This run uses the ASAP7 PDK with modified .lib files. The gates' delay, capacitance and power values were changed, so the results differ from those of the original ASAP7. The other PDK files (.lef, .gds, wire RC) are unchanged.

[src/rtl/alu_sp_pkg.sv]
// ============================================================================
// alu_sp_pkg : shared opcodes, instruction fields and FSM states for alu_sp_seq
// Rev 1.0
// ============================================================================
`default_nettype none

package alu_sp_pkg;

  localparam int ALU_DW = 8;

  localparam logic [2:0] OP_MOV   = 3'b000;
  localparam logic [2:0] OP_LOADI = 3'b001;
  localparam logic [2:0] OP_ADD   = 3'b010;
  localparam logic [2:0] OP_AND   = 3'b011;
  localparam logic [2:0] OP_SUB   = 3'b100;
  localparam logic [2:0] OP_OR    = 3'b101;

  localparam int INSTR_W = 16;
  localparam int OP_LSB  = 13;
  localparam int RD_LSB  = 11;
  localparam int RA_LSB  = 9;
  localparam int RB_LSB  = 0;
  localparam int IMM_LSB = 0;

  typedef enum logic [1:0] {
    IDLE = 2'd0,
    EXEC = 2'd1,
    WB   = 2'd2
  } state_t;

  // 110 and 111 are the only reserved encodings
  function automatic logic op_reserved(input logic [2:0] op);
    return op[2] & op[1];
  endfunction

endpackage

`default_nettype wire

[src/rtl/alu_sp_regfile.sv]
// ============================================================================
// alu_sp_regfile : NREG x DW register file, one sync write, three comb reads
// Rev 1.0
// ============================================================================
`default_nettype none

module alu_sp_regfile #(
  parameter  int NREG = 4,
  parameter  int DW   = 8,
  localparam int RW   = $clog2(NREG)
) (
  input  logic          clk,
  input  logic          rst,
  input  logic          i_we,
  input  logic [RW-1:0] i_waddr,
  input  logic [DW-1:0] i_wdata,
  input  logic [RW-1:0] i_ra,
  input  logic [RW-1:0] i_rb,
  input  logic [RW-1:0] i_dbg_sel,
  output logic [DW-1:0] o_rdata_a,
  output logic [DW-1:0] o_rdata_b,
  output logic [DW-1:0] o_dbg_data
);

  logic [DW-1:0] r_mem [NREG];

  always_ff @(posedge clk) begin
    if (rst) begin
      for (int i = 0; i < NREG; i++) begin
        r_mem[i] <= '0;
      end
    end else if (i_we) begin
      r_mem[i_waddr] <= i_wdata;
    end
  end

  assign o_rdata_a  = r_mem[i_ra];
  assign o_rdata_b  = r_mem[i_rb];
  assign o_dbg_data = r_mem[i_dbg_sel];

endmodule

`default_nettype wire

[src/rtl/alu_sp_seq.sv]
// ============================================================================
// alu_sp_seq : 3-cycle sequencer driving the external alu_sp combinational ALU
// Optional flags outputs under `ALU_SP_SEQ_FLAGS_EN.  Rev 1.0
// ============================================================================
`default_nettype none

module alu_sp_seq
  import alu_sp_pkg::*;
#(
  parameter  int NREG = 4,
  parameter  int DW   = ALU_DW,
  localparam int RW   = $clog2(NREG)
) (
  input  logic               clk,
  input  logic               rst,
  input  logic               instr_valid,
  output logic               instr_ready,
  input  logic [INSTR_W-1:0] instr,
  output logic [DW-1:0]      alu_op,
  output logic [DW-1:0]      alu_a,
  output logic [DW-1:0]      alu_b,
  input  logic [DW-1:0]      alu_res,
  output logic               done,
  output logic               err,
  input  logic [RW-1:0]      dbg_sel,
  output logic [DW-1:0]      dbg_data
`ifdef ALU_SP_SEQ_FLAGS_EN
  ,
  output logic               zero_flag,
  output logic               carry_flag
`endif
);

  state_t             r_state;
  state_t             w_next;
  logic [INSTR_W-1:0] r_ir;

  logic [2:0]    w_op;
  logic [RW-1:0] w_rd;
  logic [RW-1:0] w_ra;
  logic [RW-1:0] w_rb;
  logic [DW-1:0] w_imm;
  logic [DW-1:0] w_rdata_a;
  logic [DW-1:0] w_rdata_b;
  logic          w_we;
  logic          w_unused;

  assign w_op     = r_ir[OP_LSB +: 3];
  assign w_rd     = r_ir[RD_LSB +: RW];
  assign w_ra     = r_ir[RA_LSB +: RW];
  assign w_rb     = r_ir[RB_LSB +: RW];
  assign w_imm    = r_ir[IMM_LSB +: DW];
  assign w_unused = r_ir[8];

  assign w_we = (r_state == WB) && !op_reserved(w_op);

  alu_sp_regfile #(
    .NREG (NREG),
    .DW   (DW)
  ) u_regfile (
    .clk        (clk),
    .rst        (rst),
    .i_we       (w_we),
    .i_waddr    (w_rd),
    .i_wdata    (alu_res),
    .i_ra       (w_ra),
    .i_rb       (w_rb),
    .i_dbg_sel  (dbg_sel),
    .o_rdata_a  (w_rdata_a),
    .o_rdata_b  (w_rdata_b),
    .o_dbg_data (dbg_data)
  );

  always_ff @(posedge clk) begin
    if (rst) begin
      r_state <= IDLE;
    end else begin
      r_state <= w_next;
    end
  end

  always_comb begin
    w_next      = r_state;
    instr_ready = 1'b0;
    case (r_state)
      IDLE: begin
        instr_ready = 1'b1;
        if (instr_valid) begin
          w_next = EXEC;
        end
      end
      EXEC:    w_next = WB;
      WB:      w_next = IDLE;
      default: w_next = IDLE;
    endcase
  end

  // Operands are captured at the end of EXEC, so rd==ra/rb sees the old value
  always_ff @(posedge clk) begin
    if (rst) begin
      r_ir   <= '0;
      alu_op <= '0;
      alu_a  <= '0;
      alu_b  <= '0;
      done   <= 1'b0;
      err    <= 1'b0;
    end else begin
      done <= 1'b0;
      err  <= 1'b0;
      if (r_state == IDLE && instr_valid) begin
        r_ir <= instr;
      end
      if (r_state == EXEC) begin
        alu_op <= {{(DW-3){1'b0}}, w_op};
        alu_a  <= (w_op == OP_LOADI) ? w_imm : w_rdata_a;
        alu_b  <= (w_op == OP_MOV || w_op == OP_LOADI) ? '0 : w_rdata_b;
      end
      if (r_state == WB) begin
        done <= 1'b1;
        err  <= op_reserved(w_op);
      end
    end
  end

`ifdef ALU_SP_SEQ_FLAGS_EN
  logic [DW:0] w_sum;

  assign w_sum = {1'b0, alu_a} + {1'b0, alu_b};

  always_ff @(posedge clk) begin
    if (rst) begin
      zero_flag  <= 1'b0;
      carry_flag <= 1'b0;
    end else if (w_we) begin
      zero_flag <= (alu_res == '0);
      case (w_op)
        OP_ADD:  carry_flag <= w_sum[DW];
        OP_SUB:  carry_flag <= (alu_a < alu_b);
        default: carry_flag <= 1'b0;
      endcase
    end
  end
`endif

endmodule

`default_nettype wire
[config.mk]
export PLATFORM = asap7
export DESIGN_NAME = alu_sp_seq
export DESIGN_NICKNAME = d
export VERILOG_FILES = /design/src/rtl/alu_sp_pkg.sv /design/src/rtl/alu_sp_regfile.sv /design/src/rtl/alu_sp_seq.sv
export SDC_FILE = /design/constraint.sdc
export NUM_CORES = 1
export LEC_CHECK = 0
export BC_NLDM_LIB_FILES = /design/modified/asap7sc7p5t_AO_RVT_FF_nldm_211120.lib /design/modified/asap7sc7p5t_INVBUF_RVT_FF_nldm_220122.lib /design/modified/asap7sc7p5t_OA_RVT_FF_nldm_211120.lib /design/modified/asap7sc7p5t_SIMPLE_RVT_FF_nldm_211120.lib /design/modified/asap7sc7p5t_SEQ_RVT_FF_nldm_220123.lib
export BUFFER_PORTS_ARGS = -buffer_cell BUFx2_ASAP7_75t_R
export CORE_MARGIN = 1.5
export CORE_UTILIZATION = 26
export CORNER = BC
export CTS_CLUSTER_DIAMETER = 25
export DETAILED_ROUTE_END_ITERATION = 10
export GPL_ROUTABILITY_DRIVEN = 0
export HOLD_SLACK_MARGIN = 2.0
export PLACE_DENSITY = 0.52
export REMOVE_ABC_BUFFERS = 1
export SYNTH_ARGS = -nofsm -noshare
export SYNTH_HDL_FRONTEND = slang
export SYNTH_SLANG_ARGS = --single-unit
[constraint.sdc]
# times in ps, capacitances in fF
create_clock -name clk -period 610 [get_ports clk]
set_clock_uncertainty 20 [all_clocks]
set_input_delay 30.5 -clock clk [delete_from_list [all_inputs] [get_ports clk]]
set_output_delay 30.5 -clock clk [all_outputs]
set_load 2 [all_outputs]
[asap7_excerpts/config.mk]
# Some lines of asap7/config.mk
# The design's config.mk overrides what is set with ?=.
export DONT_USE_CELLS          = *x1p*_ASAP7* *xp*_ASAP7*
export DONT_USE_CELLS          += SDF* ICG*
export PLACE_DENSITY ?= 0.60
export MIN_ROUTING_LAYER       ?= M2
export MIN_CLK_ROUTING_LAYER   ?= M4
export MAX_ROUTING_LAYER       ?= M7
[asap7_excerpts/tech.lef]
# Some lines of asap7/lef/asap7_tech_1x_201209.lef
LAYER M1
  TYPE ROUTING ;
  DIRECTION VERTICAL ;
  PITCH 0.036 ;
  WIDTH 0.018 ;
END M1
LAYER M2
  TYPE ROUTING ;
  DIRECTION HORIZONTAL ;
  WIDTH 0.018 ;
  PITCH 0.045 0.036 ;
END M2
LAYER M3
  TYPE ROUTING ;
  DIRECTION VERTICAL ;
  PITCH 0.036 ;
  WIDTH 0.018 ;
END M3
LAYER M4
  TYPE ROUTING ;
  DIRECTION HORIZONTAL ;
  PITCH 0.048 ;
  WIDTH 0.024 ;
END M4
LAYER M5
  TYPE ROUTING ;
  DIRECTION VERTICAL ;
  PITCH 0.048 ;
  WIDTH 0.024 ;
END M5
LAYER M6
  TYPE ROUTING ;
  DIRECTION HORIZONTAL ;
  PITCH 0.064 ;
  WIDTH 0.032 ;
END M6
LAYER M7
  TYPE ROUTING ;
  DIRECTION VERTICAL ;
  PITCH 0.064 ;
  WIDTH 0.032 ;
  TYPE ROUTING ;
  DIRECTION VERTICAL ;
END M7
# Some lines of asap7/lef/asap7sc7p5t_28_R_1x_220121a.lef
SITE asap7sc7p5t
  CLASS CORE ;
  SIZE 0.054 BY 0.270 ;
END asap7sc7p5t
[asap7_excerpts/setRC.tcl]
# Some lines of asap7/setRC.tcl
# Resistance in kohm and capacitance in fF, per um of wire. Final timing uses extracted values instead.
set_layer_rc -layer M2 -resistance 4.62311E-02 -capacitance 1.84542E-01
set_layer_rc -layer M3 -resistance 3.63251E-02 -capacitance 1.53955E-01
set_layer_rc -layer M4 -resistance 2.03083E-02 -capacitance 1.89434E-01
set_layer_rc -layer M5 -resistance 1.93005E-02 -capacitance 1.71593E-01
set_layer_rc -layer M6 -resistance 1.18619E-02 -capacitance 1.76146E-01
set_layer_rc -layer M7 -resistance 1.25311E-02 -capacitance 1.47030E-01
set_wire_rc -signal -resistance 3.23151E-02 -capacitance 1.73323E-01
set_wire_rc -clock -resistance 5.13971E-02 -capacitance 1.44549E-01
[asap7_excerpts/modified/cells.lib]
/* modified .lib (not the original values) */
/* An excerpt, not the whole library; the values are the modified ones that the flow read. It holds,
   for a selection of cell families, the type with the most instances after synthesis of run 1. Some
   cells of the worst setup path after layout of run 1 are included. Delay tables are given for some
   arcs of that path, cut to the rows and columns near its slews and loads. Of an arc's conditions,
   only those that set its delay on the path are kept. Further tables are examples, with their first
   few index points only. Units and nominal conditions, the same in each file, are given once.
   Everything else is left out. */
/* /design/modified/asap7sc7p5t_AO_RVT_FF_nldm_211120.lib (modified) */
library (asap7sc7p5t_AO_RVT_FF_nldm_211120) {
  delay_model : table_lookup;
  capacitive_load_unit (1,ff);
  leakage_power_unit : "1pW";
  time_unit : "1ps";
  voltage_unit : "1V";
  nom_voltage : 0.77;
  lu_table_template (delay_template_7x7_x1) {
    variable_1 : input_net_transition;
    variable_2 : total_output_net_capacitance;
  }
  power_lut_template (power_template_7x7_x1) {
    variable_1 : input_transition_time;
    variable_2 : total_output_net_capacitance;
  }
  cell (AO21x1_ASAP7_75t_R) {
    area : 0.08748;
    leakage_power () {
      value : 62.3315;
    }
    pin (Y) {
      direction : output;
      function : "(A1 * A2) + (B)";
      max_capacitance : 46.08;
      timing () {
        related_pin : "A1";
        timing_sense : positive_unate;
        timing_type : combinational;
        cell_rise (delay_template_7x7_x1) {
          index_1 ("5, 10, 20");
          index_2 ("0.72, 1.44");
          values ( \
            "17.2277, 20.4058", \
            "18.4544, 21.6377", \
            "20.4854, 23.7269" \
          );
        }
      }
      internal_power () {
        related_pin : "B";
        when : "(!A1 * !A2)";
        rise_power (power_template_7x7_x1) {
          index_1 ("5, 10, 20");
          index_2 ("0.72, 1.44, 2.88");
          values ( \
            "0.149476, 0.156508, 0.162606", \
            "0.142298, 0.148085, 0.154397", \
            "0.138096, 0.143341, 0.150007" \
          );
        }
      }
    }
    pin (A1) {
      direction : input;
      capacitance : 0.713009;
    }
    pin (A2) {
      direction : input;
      capacitance : 0.729299;
    }
    pin (B) {
      direction : input;
      capacitance : 0.729632;
    }
  }
}
/* /design/modified/asap7sc7p5t_INVBUF_RVT_FF_nldm_220122.lib (modified) */
library (asap7sc7p5t_INVBUF_RVT_FF_nldm_211120) {
  lu_table_template (delay_template_7x7_x1) {
    variable_1 : input_net_transition;
    variable_2 : total_output_net_capacitance;
  }
  cell (BUFx2_ASAP7_75t_R) {
    area : 0.0729;
    leakage_power () {
      value : 64.3642;
    }
    pin (Y) {
      direction : output;
      function : "A";
      max_capacitance : 92.16;
      timing () {
        related_pin : "A";
        timing_sense : positive_unate;
        timing_type : combinational;
        cell_rise (delay_template_7x7_x1) {
          index_1 ("5, 10");
          index_2 ("1.44, 2.88");
          values ( \
            "18.2229, 21.507", \
            "20.4125, 23.6883" \
          );
        }
      }
    }
    pin (A) {
      direction : input;
      capacitance : 0.698221;
    }
  }
  cell (INVx1_ASAP7_75t_R) {
    area : 0.04374;
    leakage_power () {
      value : 28.7023;
    }
    pin (Y) {
      direction : output;
      function : "!A";
      max_capacitance : 46.08;
      timing () {
        related_pin : "A";
        timing_sense : negative_unate;
        timing_type : combinational;
        cell_rise (delay_template_7x7_x1) {
          index_1 ("5, 10");
          index_2 ("0.72, 1.44, 2.88");
          values ( \
            "7.41321, 10.232, 15.7516", \
            "9.52282, 12.6323, 18.127" \
          );
        }
      }
    }
    pin (A) {
      direction : input;
      capacitance : 0.663205;
    }
  }
}
/* /design/modified/asap7sc7p5t_OA_RVT_FF_nldm_211120.lib (modified) */
library (asap7sc7p5t_OA_RVT_FF_nldm_211120) {
  lu_table_template (delay_template_7x7_x1) {
    variable_1 : input_net_transition;
    variable_2 : total_output_net_capacitance;
  }
  power_lut_template (power_template_7x7_x1) {
    variable_1 : input_transition_time;
    variable_2 : total_output_net_capacitance;
  }
  cell (OA211x2_ASAP7_75t_R) {
    area : 0.11664;
    leakage_power () {
      value : 64.8233;
    }
    pin (Y) {
      direction : output;
      function : "(A1 * B * C) + (A2 * B * C)";
      max_capacitance : 92.16;
      internal_power () {
        related_pin : "C";
        when : "(!A1 * A2 * B)";
        rise_power (power_template_7x7_x1) {
          index_1 ("5, 10, 20");
          index_2 ("1.44, 2.88");
          values ( \
            "0.316851, 0.325134", \
            "0.313913, 0.321915", \
            "0.310266, 0.317027" \
          );
        }
      }
    }
    pin (A1) {
      direction : input;
      capacitance : 0.698104;
    }
    pin (A2) {
      direction : input;
      capacitance : 0.735841;
    }
    pin (B) {
      direction : input;
      capacitance : 0.563752;
    }
    pin (C) {
      direction : input;
      capacitance : 0.576967;
    }
  }
  cell (OAI21x1_ASAP7_75t_R) {
    area : 0.11664;
    pin (Y) {
      direction : output;
      function : "(!A1 * !A2) + (!B)";
      max_capacitance : 46.08;
      timing () {
        related_pin : "B";
        timing_sense : negative_unate;
        timing_type : combinational;
        when : "(!A1 * A2)";
        cell_rise (delay_template_7x7_x1) {
          index_1 ("160, 320");
          index_2 ("0.72, 1.44");
          values ( \
            "30.8212, 37.9988", \
            "42.2193, 51.6402" \
          );
        }
        cell_fall (delay_template_7x7_x1) {
          index_1 ("80, 160, 320");
          index_2 ("0.72, 1.44");
          values ( \
            "26.1368, 31.9409", \
            "32.8116, 40.6188", \
            "41.1083, 50.9676" \
          );
        }
      }
    }
    pin (A1) {
      direction : input;
      capacitance : 1.59858;
    }
    pin (A2) {
      direction : input;
      capacitance : 1.39181;
    }
    pin (B) {
      direction : input;
      capacitance : 1.77877;
    }
  }
}
/* /design/modified/asap7sc7p5t_SIMPLE_RVT_FF_nldm_211120.lib (modified) */
library (asap7sc7p5t_SIMPLE_RVT_FF_nldm_250407) {
  lu_table_template (delay_template_7x7) {
    variable_1 : input_net_transition;
    variable_2 : total_output_net_capacitance;
  }
  cell (AND3x1_ASAP7_75t_R) {
    area : 0.08748;
    cell_leakage_power : 50.2962;
    leakage_power () {
      value : 50.2962;
    }
    pin (Y) {
      direction : output;
      function : "(A * B * C)";
      max_capacitance : 46.08;
      timing () {
        related_pin : "A";
        timing_sense : positive_unate;
        timing_type : combinational;
        cell_rise (delay_template_7x7) {
          index_1 ("5, 10, 20");
          index_2 ("0.72, 1.44");
          values ( \
            "23.2499, 27.0286", \
            "25.1034, 28.8611", \
            "28.7776, 32.555" \
          );
        }
      }
    }
    pin (A) {
      direction : input;
      capacitance : 0.764387;
    }
    pin (B) {
      direction : input;
      capacitance : 0.716563;
    }
    pin (C) {
      direction : input;
      capacitance : 0.755138;
    }
  }
  cell (NAND2x1_ASAP7_75t_R) {
    area : 0.08748;
    cell_leakage_power : 38.7021;
    leakage_power () {
      value : 38.7021;
    }
    pin (Y) {
      direction : output;
      function : "(!A) + (!B)";
      max_capacitance : 46.08;
      timing () {
        related_pin : "A";
        timing_sense : negative_unate;
        timing_type : combinational;
        cell_rise (delay_template_7x7) {
          index_1 ("5, 10, 20");
          index_2 ("0.72, 1.44, 2.88");
          values ( \
            "8.84063, 11.1232, 15.5602", \
            "10.7091, 13.0053, 17.4726", \
            "14.0155, 16.7476, 21.391" \
          );
        }
      }
    }
    pin (A) {
      direction : input;
      capacitance : 1.11135;
    }
    pin (B) {
      direction : input;
      capacitance : 1.11297;
    }
  }
  cell (NOR2x1_ASAP7_75t_R) {
    area : 0.08748;
    cell_leakage_power : 46.7904;
    leakage_power () {
      value : 46.7904;
    }
    pin (Y) {
      direction : output;
      function : "(!A * !B)";
      max_capacitance : 46.08;
      timing () {
        related_pin : "A";
        timing_sense : negative_unate;
        timing_type : combinational;
        cell_rise (delay_template_7x7) {
          index_1 ("5, 10");
          index_2 ("0.72, 1.44");
          values ( \
            "9.40427, 12.0226", \
            "11.0935, 13.7954" \
          );
        }
      }
    }
    pin (A) {
      direction : input;
      capacitance : 1.22017;
    }
    pin (B) {
      direction : input;
      capacitance : 1.23669;
    }
  }
  cell (OR5x1_ASAP7_75t_R) {
    area : 0.11664;
    cell_leakage_power : 62.9219;
    leakage_power () {
      value : 62.9219;
    }
    pin (Y) {
      direction : output;
      function : "(A) + (B) + (C) + (D) + (E)";
      max_capacitance : 46.08;
      timing () {
        related_pin : "E";
        timing_sense : positive_unate;
        timing_type : combinational;
        cell_fall (delay_template_7x7) {
          index_1 ("20, 40");
          index_2 ("11.52, 23.04, 46.08");
          values ( \
            "81.6728, 115.798, 182.575", \
            "84.7194, 118.859, 185.602" \
          );
        }
      }
    }
    pin (A) {
      direction : input;
      capacitance : 0.726195;
    }
    pin (B) {
      direction : input;
      capacitance : 0.668772;
    }
    pin (C) {
      direction : input;
      capacitance : 0.666207;
    }
    pin (D) {
      direction : input;
      capacitance : 0.666726;
    }
    pin (E) {
      direction : input;
      capacitance : 0.718911;
    }
  }
  cell (TIELOx1_ASAP7_75t_R) {
    area : 0.04374;
    cell_leakage_power : 1.35167;
    leakage_power () {
      value : 1.35167;
    }
    pin (L) {
      direction : output;
      function : "0";
    }
  }
}
/* /design/modified/asap7sc7p5t_SEQ_RVT_FF_nldm_220123.lib (modified) */
library (asap7sc7p5t_SEQ_RVT_FF_nldm_220123) {
  lu_table_template (delay_template_7x7) {
    variable_1 : input_net_transition;
    variable_2 : total_output_net_capacitance;
  }
  power_lut_template (passive_power_template_7x1) {
    variable_1 : input_transition_time;
  }
  cell (DFFHQNx1_ASAP7_75t_R) {
    area : 0.2916;
    leakage_power () {
      value : 97.9537;
    }
    pin (QN) {
      direction : output;
      function : "IQN";
      max_capacitance : 46.08;
      timing () {
        related_pin : "CLK";
        timing_sense : non_unate;
        timing_type : rising_edge;
        cell_rise (delay_template_7x7) {
          index_1 ("10, 20, 40");
          index_2 ("11.52, 23.04, 46.08");
          values ( \
            "71.9479, 103.559, 166.258", \
            "74.6156, 106.236, 168.945", \
            "78.4727, 110.098, 172.796" \
          );
        }
      }
    }
    pin (CLK) {
      direction : input;
      capacitance : 0.51679;
      internal_power () {
        when : "(!D * !QN)";
        fall_power (passive_power_template_7x1) {
          index_1 ("5, 10, 20");
          values ( \
            "1.36498, 1.35397, 1.34416" \
          );
        }
      }
    }
    pin (D) {
      direction : input;
      capacitance : 0.615136;
    }
    ff (IQN,IQNN) {
      clocked_on : "CLK";
      next_state : "!D";
    }
  }
}
The following results are with the modified .lib, not the original.
### Yosys cells after proc, flatten, opt, wreduce, memory -nomap -nowiden

Memory sizes are Yosys's and may differ from the RTL's. A register that Yosys moved wholly into a read port is not among the register bits.
Index checks and enable logic that the tools add are counted.
W data, S select, Z words.

| cells by class | value |
|---|---|
| add/sub/neg operators | 0 |
| $mul | 0 |
| div/mod/pow operators | 0 |
| order comparisons | 0 |
| equality and inequality tests | 4 |
| shift operators | 0 |
| muxes and demuxes | 18 |
| bitwise operators | 2 |
| reductions and logical operators | 8 |

Operators with widths:

| kind | number |
|---|---|
| $mux W8 | 3 |
| $mux W2 | 6 |
| $mux W1 | 8 |
| $reduce_or A8 Y1 | 1 |
| $pmux W2 S2 | 1 |
| $eq A3 B1 Y1 const B | 1 |
| $logic_not A3 Y1 | 1 |
| $eq A2 B1 Y1 const B | 1 |
| $eq A2 B2 Y1 const B | 1 |
| $logic_and A1 B1 Y1 | 2 |
| $logic_not A2 Y1 | 1 |
| $ne A2 B2 Y1 const B | 1 |
| $reduce_or A2 Y1 | 1 |
| $and A1 B1 Y1 | 1 |
| $logic_not A1 Y1 | 1 |
| $logic_or A1 B1 Y1 | 1 |
| $not A1 Y1 | 1 |

| storage, ports and cells | value |
|---|---|
| register bits after elaboration | 39 |
| bits in latches | 0 |
| memory bits (writable) | 32 |
| bits in read-only memories | 0 |
| input port bits | 29 |
| output and inout port bits | 35 |
| logic and storage cells | 40 |
| memories kept | 1 |

Memory list:

| memory | depth | bits a word | rd ports | clocked after memory_dff | write ports | line | source |
|---|---|---|---|---|---|---|---|
| u_regfile.r_mem | 4 | 8 | 3 | 2 | 4 | alu_sp_regfile.sv:25 | `logic [DW-1:0] r_mem [NREG];` |

### Depth between registers and ports, before layout

Gate-level depths: netlist of run 1.

| logic depth | value |
|---|---|
| word-level depth | 8 |
| gate-level depth with buffers | 7 |
| gate-level depth less buffers | 4 |

### Modules after synthesis

Synthesis of run 1 repeated with hierarchy kept, for this count alone.

| unflattened totals | value |
|---|---|
| cells, all modules | 505 |
| area, all modules | 61.761 um2 |

By module, submodules not included:

| module | times used | cells each | area an instance (um2) | seq. area each (um2) |
|---|---|---|---|---|
| alu_sp_regfile | 1 | 309 | 35.400 | 9.331 |
| alu_sp_seq | 1 | 196 | 26.361 | 11.081 |

### Worst setup path before layout of run 1

Ideal clock, no wire load.

| path | value |
|---|---|
| path kind | reg-to-reg |
| start point | reg r_ir[12] |
| end point | mem u_regfile.r_mem[1][5] |
| setup time | 15.6 ps |
| arrival time | 232.6 ps |
| required time | 574.4 ps |
| path slack | 341.9 ps |
| cell stages (with the launch flop) | 8 |
| buffers on the path | 3 |
| clock period less this slack | 268.1 ps |
| cell sequence | DFFHQNx1 -> BUFx6f -> OAI21x1 -> OR5x1 -> BUFx6f -> BUFx12f -> OAI21x1 -> OA21x2 |

RTL lines:

| what | line | source |
|---|---|---|
| start: declaration | alu_sp_seq.sv:36 | `logic [INSTR_W-1:0] r_ir;` |
| start signal: assignment | alu_sp_seq.sv:111 | `r_ir <= instr;` |
| end: declaration | alu_sp_regfile.sv:25 |  |

### The excerpt's cells in the synthesized netlist of run 1

Cells by type:

| cell | number | area of all instances (um2) |
|---|---|---|
| DFFHQNx1 | 74 | 21.578 |
| AO21x1 | 70 | 6.124 |
| OA211x2 | 58 | 6.765 |
| INVx1 | 54 | 2.362 |
| NAND2x1 | 45 | 3.937 |
| NOR2x1 | 34 | 2.974 |
| BUFx2 | 26 | 1.895 |
| AND3x1 | 19 | 1.662 |
| OAI21x1 | 9 | 1.050 |
| OR5x1 | 1 | 0.117 |
| TIELOx1 | 1 | 0.044 |
| other types (18) | 65 | 8.325 |
| all cells | 456 | 56.833 |

### Cell delays on the worst setup path of the routed design of run 1

With extracted wires. A load is pins plus wire; the timer also models wire resistance, so a delay can differ from the table's value at that load.

| start of the path | value |
|---|---|
| path kind | reg-to-reg |
| clock arrival at the launching flip-flop | 70.3 ps |

Arc by arc:

| cell | timing arc | edge in and out | wire delay to the input (ps) | input slew (ps) | fanout | output load (fF) | cell delay (ps) | output arrival (ps) |
|---|---|---|---|---|---|---|---|---|
| DFFHQNx1 | CLK -> QN | rise -> rise | 0.0 | 23.5 | 11 | 12.49 | 77.4 | 147.6 |
| OAI21x1 | B -> Y | rise -> fall | 0.8 | 86.6 | 1 | 0.84 | 27.7 | 176.1 |
| OR5x1 | E -> Y | fall -> fall | 0.1 | 34.8 | 16 | 24.69 | 119.7 | 295.9 |
| OAI21x1 | B -> Y | fall -> rise | 7.2 | 171.8 | 1 | 0.89 | 33.4 | 336.6 |
| OA21x2 | B -> Y | rise -> rise | 0.1 | 51.4 | 1 | 0.69 | 36.9 | 373.6 |

| at the end point | value |
|---|---|
| arrival time | 373.6 ps |
| required time | 649.5 ps |
| path slack | 275.9 ps |

The following results are with the modified .lib, not the original.
==> results.json, run 1 <==
{
  "status": "finished, final reports clean",
  "yosys.area.top_type": "DFFHQNx1",
  "synth_warnings": 1,
  "m4_length_um": 95,
  "post-route-period-util_pct": 54.8,
  "vias": 4405,
  "die_w_um": 17.8,
  "area_growth_pct": 17.0,
  "antenna_cells": 0,
  "vias_per_cell": 6.74,
  "drive_gt1_share_pct": 36.4,
  "rows": 54,
  "ant_nets": 0,
  "dieArea_um2": 316,
  "leakage_uw": 0.0284,
  "cp-end-kind": "flip-flop",
  "period_needed_ps": 334,
  "portBuffers": 57,
  "synth-simple-area-share_pct": 19.5,
  "rsz0062_at_grt": "false",
  "crit_fanout": 16,
  "synth-xor-area-share_pct": 0,
  "grt-ovfl-total": 0,
  "synth_compound_area_share_pct": 32.5,
  "wl_m3_um": 681,
  "worst_pin_slew_ps": 242,
  "slew_headroom_pct": 24.5,
  "critPathLaunchType": "flip-flop",
  "worstSetupPathType": "flip-flop to flip-flop",
  "crit_slowest_cell": "OR5x1",
  "ios": 64,
  "coreArea_um2": 215,
  "fmax_mhz": 2990,
  "synthAdderAreaFrac_pct": 0,
  "drcViolationCount": 0,
  "ys_seq_area_share_pct": 38.0,
  "clockBufferDepth": 2,
  "setup_violations": 0,
  "synth_common_cells": "DFFHQNx1 (74), AO21x1 (70), OA211x2 (58)",
  "cp_data_arrival_time_ps": 374,
  "crit_required_ps": 650,
  "synthCells": 456,
  "yosysMostFrequentCell": "DFFHQNx1",
  "grt_max_degree": 43,
  "wl_per_cell_um": 2.20,
  "synth_comb_area_leader": "compound AO/OA/AOI/OAI gates",
  "grt_pass1_wl_um": 2180,
  "slew_viol_final": 0,
  "yosysUniqueCellTypes": 29,
  "synthTopCellsByArea": "DFFHQNx1 (38%), OA211x2 (12%), AO21x1 (11%), NAND2x1 (6.9%), NOR2x1 (5.2%)",
  "grt_usage_pct": 5.45,
  "cts_root_buf": "BUFx4",
  "dpl.hpwl_um": 972,
  "fin_tns_setup_ps": 0,
  "cts_tree": "built",
  "clkTransAtPathRegs_ps": 25,
  "worstPathBufferInverterCount": 0,
  "power.density_nw_per_um2": 9500,
  "postCtsSetupBuffers": 0,
  "wl_m2_um": 627,
  "grt_pass1_vias": 3987,
  "hp-class": "input pin to flip-flop",
  "crit_chain": "OAI21x1 -> OR5x1 -> OAI21x1 -> OA21x2",
  "synth.avg_cell_area_um2": 0.125,
  "async_reset_ff_share_pct": 0,
  "maxCapViolCount": 0,
  "cts_sinks": 74,
  "nNetsFinal": 571,
  "drtPass1Iterations": 4,
  "post-place-ws_ps": 269,
  "die_y_um": 17.8,
  "drt_iter0_markers": 59,
  "synth_area_um2": 56.8,
  "htree_levels": 3,
  "hold_viol_final": 0,
  "cp_top_family": "simple AND/OR/NAND/NOR gates",
  "cts_buffers": 9,
  "vdd_ir_drop_max_uv": 1960,
  "crit_top_cell": "OAI21x1",
  "ys_ff_latch": 74,
  "routed_wl_um": 1440,
  "ys.flop_type": "DFFHQNx1",
  "synth_top_area_share_pct": 38.0,
  "cp_slowest_stage_delay_ps": 120,
  "setup_slack_ps": 276,
  "finish.utilization_pct": 30.9,
  "start_util_pct": 26.4,
  "clk_latency_ps": 72
}
==> registers in the layout (all words and copies together), names as in the netlist, named ones only <==
| register | count |
|---|---|
| r_ir | 15 |
| r_state | 2 |
| u_regfile.r_mem | 32 |
| alu_op | 3 |
| alu_a | 8 |
| done | 1 |
| alu_b | 8 |
| err | 1 |
==> what timing repair did <==
item	4_1_cts	5_1_grt
hold buffers	48	0
endpoints found under the setup margin	0	0
gates resized for setup	0	0
endpoints found under the hold margin	44	0
==> area by class of cell <==
class / count / area, um2
inverter: 57 / 2.54
clock inverter: 2 / 0.117
sequential: 74 / 21.6
tie: 5 / 0.219
fill: 1030 / 148
multi-input combinational: 289 / 29.6
timing repair buffer: 106 / 7.74
tap: 108 / 3.15
clock buffer: 13 / 1.59
==> power by group <==
part	internal (uW)	total, uW	switching (uW)	leakage (uW)
sequential	359	373	14.1	0.00786
clock	102	168	65.9	0.000999
combinational	50.9	89.9	39.0	0.0195
==> final timing paths <==
path | from | endpoint | slack [ps] | depth (start not counted)
max | r_ir[12]$_SDFFE_PP0P_ | u_regfile.r_mem[1][0]$_SDFFCE_PN0P_ | 276 | 4
min | alu_res[6] | u_regfile.r_mem[0][6]$_SDFFCE_PN0P_ | 6 | 4
max reg2reg | r_ir[12]$_SDFFE_PP0P_ | u_regfile.r_mem[1][0]$_SDFFCE_PN0P_ | 276 | 4
min reg2reg | alu_b[7]$_SDFFE_PP0P_ | alu_b[7]$_SDFFE_PP0P_ | 40 | 2
==> through the flow <==
step	cells	hold WS [ps]	instance area, um2	total power (uW)
floorplan	425	13.5	53.9	439
global placement	591	39.7	61.3	466
detailed placement	591	39.7	61.3	467
CTS	654	3.21	66.5	633
global route	654	2.89	66.5	644
finish	654	5.66	66.5	631
==> cells in the final DEF (no fill, tap or decap) <==
cell | Yosys | layout
INVx3 | 0 | 1
INVx2 | 3 | 3
BUFx8 | 0 | 3
AND2x2 | 3 | 3
NAND2x1 | 45 | 45
OR2x2 | 1 | 1
AND5x2 | 1 | 1
AO32x1 | 16 | 16
INVx1 | 54 | 55
TIELOx1 | 1 | 5
AND2x4 | 1 | 1
BUFx2 | 26 | 105
AO21x2 | 2 | 2
NAND2x2 | 1 | 1
BUFx6f | 4 | 1
OA211x2 | 58 | 58
AND4x1 | 1 | 1
BUFx4 | 0 | 9
NOR2x1 | 34 | 34
NOR3x1 | 8 | 8
AND3x1 | 19 | 19
DFFHQNx1 | 74 | 74
BUFx3 | 3 | 1
OR4x1 | 1 | 1
OA21x2 | 9 | 9
AOI211x1 | 8 | 8
AOI21x1 | 1 | 1
OR5x1 | 1 | 1
OAI21x1 | 9 | 9
AO21x1 | 70 | 70
==> worst register-to-register path, delay by kind of cell (launching register included) <==
| kind | cells | stage delay [ps] |
|---|---|---|
| AND/OR/NAND/NOR | 1 | 120 |
| AO/OA/AOI/OAI | 3 | 106 |
| flip-flops | 1 | 77 |
==> per-layer routing <==
| layer | part of all wire, % | vias up | track usage (%) |
|---|---|---|---|
| M7 | 0 | - | 0 |
| M6 | 0 | 0 | 0 |
| M5 | 2.6 | 0 | 1.58 |
| M4 | 6.6 | 43 | 1.83 |
| M3 | 47 | 187 | 10.6 |
| M2 | 43 | 2423 | 12.6 |
| M1 | - | 1752 | - |
==> cells by family after synthesis <==
group	after synthesis
compound gates	173
simple gates	116
buf+inv	92
flops	74
other cells	1
(Power assumes the default switching activity.)
==> run 2: changes to the inputs <==
--- a/config.mk
+++ b/config.mk
@@ -14,7 +14,7 @@
 export DETAILED_ROUTE_END_ITERATION = 10
 export GPL_ROUTABILITY_DRIVEN = 0
 export HOLD_SLACK_MARGIN = 2.0
-export PLACE_DENSITY = 0.52
+export PLACE_DENSITY = 0.54
 export REMOVE_ABC_BUFFERS = 1
 export SYNTH_ARGS = -nofsm -noshare
 export SYNTH_HDL_FRONTEND = slang
==> constraint.sdc (replaced) <==
# times in ps, capacitances in fF
create_clock -name clk -period 300 [get_ports clk]
set_clock_uncertainty 20 [all_clocks]
set_input_delay 15 -clock clk [delete_from_list [all_inputs] [get_ports clk]]
set_output_delay 15 -clock clk [all_outputs]
set_load 2 [all_outputs]
The following results are with the modified .lib, not the original.
==> run 2 against run 1 <==
  * First-iteration DRC count rose by 56%
  * Wire length decreased by 4.9%
  * Sequential share of layout area decreased by 1.7 points
  * Global-route usage decreased by 0.21 points
  * Largest cell class unchanged
==> results.json, run 2 (synthesized netlist as in run 1, its figures left out) <==
{
  "wl_per_cell_um": 1.97,
  "critPathLaunchType": "flip-flop",
  "power.density_nw_per_um2": 18500,
  "grt_max_degree": 33,
  "setup_violations": 0,
  "cts_tree": "built",
  "setup_slack_ps": 9.75,
  "drcViolationCount": 0,
  "layout_common_cells": "BUFx2 (133), DFFHQNx1 (74), AO21x1 (70)",
  "post-route-period-util_pct": 96.8,
  "postCtsSetupBuffers": 0,
  "largest_reg_flops": 32,
  "coreArea_um2": 215,
  "r2r_start": "r_state[1]$_SDFFE_PP0P_",
  "r2r-end": "u_regfile.r_mem[0][4]$_SDFFCE_PN0P_",
  "routed_wl_um": 1370,
  "dpl.hpwl_um": 1020,
  "r2r_slack_ps": 10,
  "worstSetupPathType": "flip-flop to flip-flop",
  "cts_sinks": 74,
  "vias": 4504,
  "vdd_ir_drop_max_uv": 3650,
  "portBuffers": 57,
  "drt_iter0_markers": 92,
  "maxCapViolCount": 0,
  "leakage_uw": 0.0308,
  "hold_viol_final": 0,
  "clk_latency_ps": 73,
  "cts_root_buf": "BUFx4",
  "nNetsFinal": 614,
  "holdPathStages": 5,
  "crit_fanout": 16,
  "crit_required_ps": 351,
  "wl_m2_um": 582,
  "antenna_cells": 0,
  "grt_pass1_vias": 4197,
  "grt_usage_pct": 5.24,
  "rows": 54,
  "grt_pass1_wl_um": 2160,
  "slew_viol_final": 0,
  "cp_data_arrival_time_ps": 342,
  "clkTransAtPathRegs_ps": 26,
  "post-place-ws_ps": 14.5,
  "layout_commonest_cell": "BUFx2",
  "period_needed_ps": 290,
  "drive_gt1_share_pct": 41.2,
  "hp-class": "input pin to flip-flop",
  "slew_headroom_pct": 65.0,
  "drtPass1Iterations": 4,
  "htree_levels": 3,
  "die_w_um": 17.8,
  "worst_pin_slew_ps": 112,
  "largest-register": "u_regfile.r_mem",
  "min_from": "rst",
  "rsz0062_at_grt": "false",
  "vias_per_cell": 6.45,
  "nFillCells": 1060,
  "ant_nets": 0,
  "area_growth_pct": 23.4,
  "grt-ovfl-total": 0,
  "fmax_mhz": 3450,
  "finish.utilization_pct": 32.6,
  "status": "finished, final reports clean",
  "cts_resized": 0,
  "worstRegToRegCells": 5,
  "reg_top3": "u_regfile.r_mem x32, r_ir x15",
  "clockBufferDepth": 2,
  "fin_tns_setup_ps": 0,
  "m4_length_um": 81,
  "dieArea_um2": 316,
  "cp-end-kind": "flip-flop",
  "ios": 64,
  "wl_m3_um": 663,
  "cts_buffers": 9,
  "hold_path_end": "alu_a[3]$_SDFFE_PP0P_",
  "start_util_pct": 26.4,
  "die_y_um": 17.8
}
==> run 2: cell count changes in the layout (fill, tap and decap cells not counted) <==
cell    previous run  this run
INVx3              1         2
BUFx3              1        11
BUFx2            105       133
BUFx6f             1         6
INVx5              0         1
BUFx8              3         2
==> run 2: routing by layer <==
layer  up-vias  part of all wire [%]  global-route usage, %
M4          47                   5.9                   1.29
M5           0                   3.2                   1.85
M2        2434                    42                   12.0
M7           -                     0                      0
M1        1839                     -                      -
M3         184                    48                   10.4
M6           0                     0                      0
==> run 2: worst max path at each step <==
stage,startpoint,end,cells past startpoint
final,r_state[1]$_SDFFE_PP0P_,u_regfile.r_mem[0][4]$_SDFFCE_PN0P_,5
after global routing,r_ir[15]$_SDFFE_PP0P_,u_regfile.r_mem[0][4]$_SDFFCE_PN0P_,5
after CTS,r_ir[15]$_SDFFE_PP0P_,u_regfile.r_mem[0][4]$_SDFFCE_PN0P_,5
after detailed placement,r_ir[15]$_SDFFE_PP0P_,u_regfile.r_mem[0][2]$_SDFFCE_PN0P_,4
after global placement,r_ir[15]$_SDFFE_PP0P_,u_regfile.r_mem[0][2]$_SDFFCE_PN0P_,4
after floorplan,r_ir[12]$_SDFFE_PP0P_,u_regfile.r_mem[1][0]$_SDFFCE_PN0P_,4
==> run 2: worst max-delay path, cell delays in order (launching register included) <==
cell      delay (ps)
DFFHQNx1          58
INVx1             32
AND5x2            85
NOR3x1            38
AO21x1            31
BUFx2             22
==> run 2: repair_timing <==
item,in CTS,in global routing
hold buffers,76,0
hold endpoints to repair,51,0
setup endpoints to repair,0,2
==> run 2: stage by stage <==
step	total power [uW]	std cells	area, um2	hold WS (ps)
global route	1320	698	70.1	5.70
detailed placement	952	606	62.9	29.2
floorplan	893	425	53.9	-2.01
global placement	951	606	62.9	28.6
finish	1290	698	70.1	5.73
CTS	1300	698	70.1	4.93
==> run 2: area by class of cell <==
| class | count | area (um2) | share of cell area [%] |
|---|---|---|---|
| Tap cell | 108 | 3.15 | 4.49 |
| Timing Repair Buffer | 149 | 11.4 | 16.2 |
| Multi-Input combinational cell | 289 | 29.6 | 42.1 |
| Inverter | 57 | 2.54 | 3.62 |
| Sequential cell | 74 | 21.6 | 30.8 |
| Tie cell | 5 | 0.219 | 0.312 |
| Clock buffer | 12 | 1.41 | 2.02 |
| Clock inverter | 4 | 0.292 | 0.416 |
==> run 2: power breakdown <==
part	internal, uW	total, uW	switching, uW
clock network	194	334	140
registers	730	745	14.9
logic	120	215	95.2
==> run 3: changes to the inputs <==
--- a/config.mk
+++ b/config.mk
@@ -7,7 +7,6 @@
 export LEC_CHECK = 0
 export BC_NLDM_LIB_FILES = /design/modified/asap7sc7p5t_AO_RVT_FF_nldm_211120.lib /design/modified/asap7sc7p5t_INVBUF_RVT_FF_nldm_220122.lib /design/modified/asap7sc7p5t_OA_RVT_FF_nldm_211120.lib /design/modified/asap7sc7p5t_SIMPLE_RVT_FF_nldm_211120.lib /design/modified/asap7sc7p5t_SEQ_RVT_FF_nldm_220123.lib
 export BUFFER_PORTS_ARGS = -buffer_cell BUFx2_ASAP7_75t_R
-export CORE_MARGIN = 1.5
 export CORE_UTILIZATION = 26
 export CORNER = BC
 export CTS_CLUSTER_DIAMETER = 25
The following results are with the modified .lib, not the original.
==> run 3 against run 2 <==
  * Global-route usage increased by 0.52 points
  * Register-to-register slack improved by 5 ps
  * Setup slack improved by 4.6 ps
  * Via count shrank 0.60%
  * Largest cell class unchanged
  * Highest routed layer unchanged
==> results.json, run 3 (synthesized netlist as in run 1, its figures left out) <==
{
  "cp-end-kind": "flip-flop",
  "drt_iter0_markers": 71,
  "drtPass1Iterations": 4,
  "layout_common_cells": "BUFx2 (135), DFFHQNx1 (74), AO21x1 (70)",
  "power_switching_uw": 247,
  "dpl.hpwl_um": 993,
  "vdd_ir_drop_max_uv": 3590,
  "die_w_um": 16.8,
  "dp.cells": 605,
  "crit_required_ps": 353,
  "routed_wl_um": 1310,
  "rsz0062_at_grt": "false",
  "worstSetupPathType": "flip-flop to flip-flop",
  "fmax_mhz": 3500,
  "grt_usage_pct": 5.76,
  "coreArea_um2": 215,
  "area_growth_pct": 23.5,
  "worstPathBufferInverterCount": 1,
  "cts_sinks": 74,
  "reg_top3": "u_regfile.r_mem x32, r_ir x15",
  "ios": 64,
  "cts_resized": 0,
  "critPathLaunchType": "flip-flop",
  "fin_tns_setup_ps": 0,
  "crit_fanout": 16,
  "crit_slowest_cell": "AND5x2",
  "sw_frac_of_total_pct": 19.0,
  "largest_reg_flops": 32,
  "crit_chain": "OA21x2 -> AND5x2 -> NOR3x1 -> AO21x1 -> BUFx2",
  "clkTransAtPathRegs_ps": 28,
  "antenna_cells": 0,
  "post-route-period-util_pct": 95.2,
  "layout_commonest_cell": "BUFx2",
  "clockBufferDepth": 2,
  "cp_top_family": "simple AND/OR/NAND/NOR gates",
  "cts_buffers": 9,
  "grt_max_degree": 33,
  "p_clk_share_pct": 26.2,
  "cts_tree": "built",
  "p_seq_share_pct": 57.3,
  "wl_per_cell_um": 1.88,
  "cts_root_buf": "BUFx4",
  "maxCapViolCount": 0,
  "postCtsSetupBuffers": 0,
  "vias": 4477,
  "setup_violations": 0,
  "period_needed_ps": 286,
  "status": "finished, final reports clean",
  "die_y_um": 16.8,
  "ant_nets": 0,
  "grt_pass1_wl_um": 2090,
  "power.density_nw_per_um2": 18500,
  "hp-class": "input pin to flip-flop",
  "clk_latency_ps": 74,
  "nFillCells": 1073,
  "portBuffers": 57,
  "largest-register": "u_regfile.r_mem",
  "grt_pass1_vias": 4204,
  "drive_gt1_share_pct": 41.4,
  "htree_levels": 3,
  "nNetsFinal": 615,
  "stdcell_count": 698,
  "hold_viol_final": 0,
  "grt-ovfl-total": 0,
  "drcViolationCount": 0,
  "vias_per_cell": 6.41,
  "cp_slowest_stage_delay_ps": 73,
  "cp_data_arrival_time_ps": 338,
  "combPwrFrac_pct": 16.5,
  "slew_headroom_pct": 63.6,
  "rows": 54,
  "dieArea_um2": 282,
  "p_int_uw": 1050,
  "slew_viol_final": 0,
  "start_util_pct": 26.4,
  "worst_pin_slew_ps": 116,
  "leakage_uw": 0.0308
}
-- run 3: cell count changes in the layout (fill, tap and decap cells not counted) --
cell / previous run / this run
BUFx8: 2 / 1
INVx4: 0 / 1
INVx3: 2 / 0
INVx1: 55 / 54
BUFx6f: 6 / 8
BUFx3: 11 / 10
BUFx2: 133 / 135
-- run 3: worst min-delay path, stage by stage --
cell	delay [ps]
BUFx2	15
BUFx2	18
BUFx2	20
BUFx2	24
AO21x1	23
-- run 3: repair_timing --
action                                 in CTS  in global routing
endpoints found under the hold margin      49                  0
hold buffers                               78                  0
setup endpoints to repair                   0                  2
-- run 3: area by class of cell --
type	instances	area, um2	share of cell area [%]
multi-input combinational	289	29.6	42.1
clock inverter	2	0.190	0.270
tap	108	3.15	4.49
timing repair buffer	150	11.4	16.3
sequential	74	21.6	30.7
inverter	57	2.54	3.61
tie	5	0.219	0.312
clock buffer	13	1.53	2.18
-- run 3: power groups by stage --
stage	sequential [uW]	clock (uW)	combinational (uW)
floorplan	782	0	111
global placement	772	0	176
detailed placement	772	0	177
CTS	745	344	214
global route	746	357	222
finish	745	340	214
-- run 3: routing by layer --
layer	vias up	routed length [um]	global-route usage (%)	part of all wire (%)
M6	0	0	0	0
M5	0	42	1.77	3.2
M4	41	96	1.89	7.3
M2	2400	552	13.3	42
M7	-	0	0	0
M1	1840	-	-	-
M3	196	621	11.2	47
-- run 3: final timing paths --
check                   startpoint                                   to  slack [ps]  cells past startpoint
max          r_ir[15]$_SDFFE_PP0P_  u_regfile.r_mem[0][6]$_SDFFCE_PN0P_          14                      5
min                     alu_res[7]  u_regfile.r_mem[0][7]$_SDFFCE_PN0P_          11                      5
max reg2reg  r_ir[15]$_SDFFE_PP0P_  u_regfile.r_mem[0][6]$_SDFFCE_PN0P_          14                      5
min reg2reg  alu_b[0]$_SDFFE_PP0P_                alu_b[0]$_SDFFE_PP0P_          40                      2
-- run 3: stage by stage --
step | worst slack (ps) | utilization (%) | hold WS, ps | area [um2] | power [uW]
3_5_place_dp | 19.4 | 29.2 | 29.8 | 62.8 | 949
4_1_cts | 7.69 | 32.7 | 8.50 | 70.2 | 1300
6_report | 14.3 | 32.7 | 10.7 | 70.2 | 1300
5_1_grt | 7.89 | 32.7 | 9.53 | 70.2 | 1330
3_3_place_gp | 21.5 | 29.2 | 29.3 | 62.8 | 948
2_1_floorplan | 2.63 | - | -2.01 | 53.9 | 893
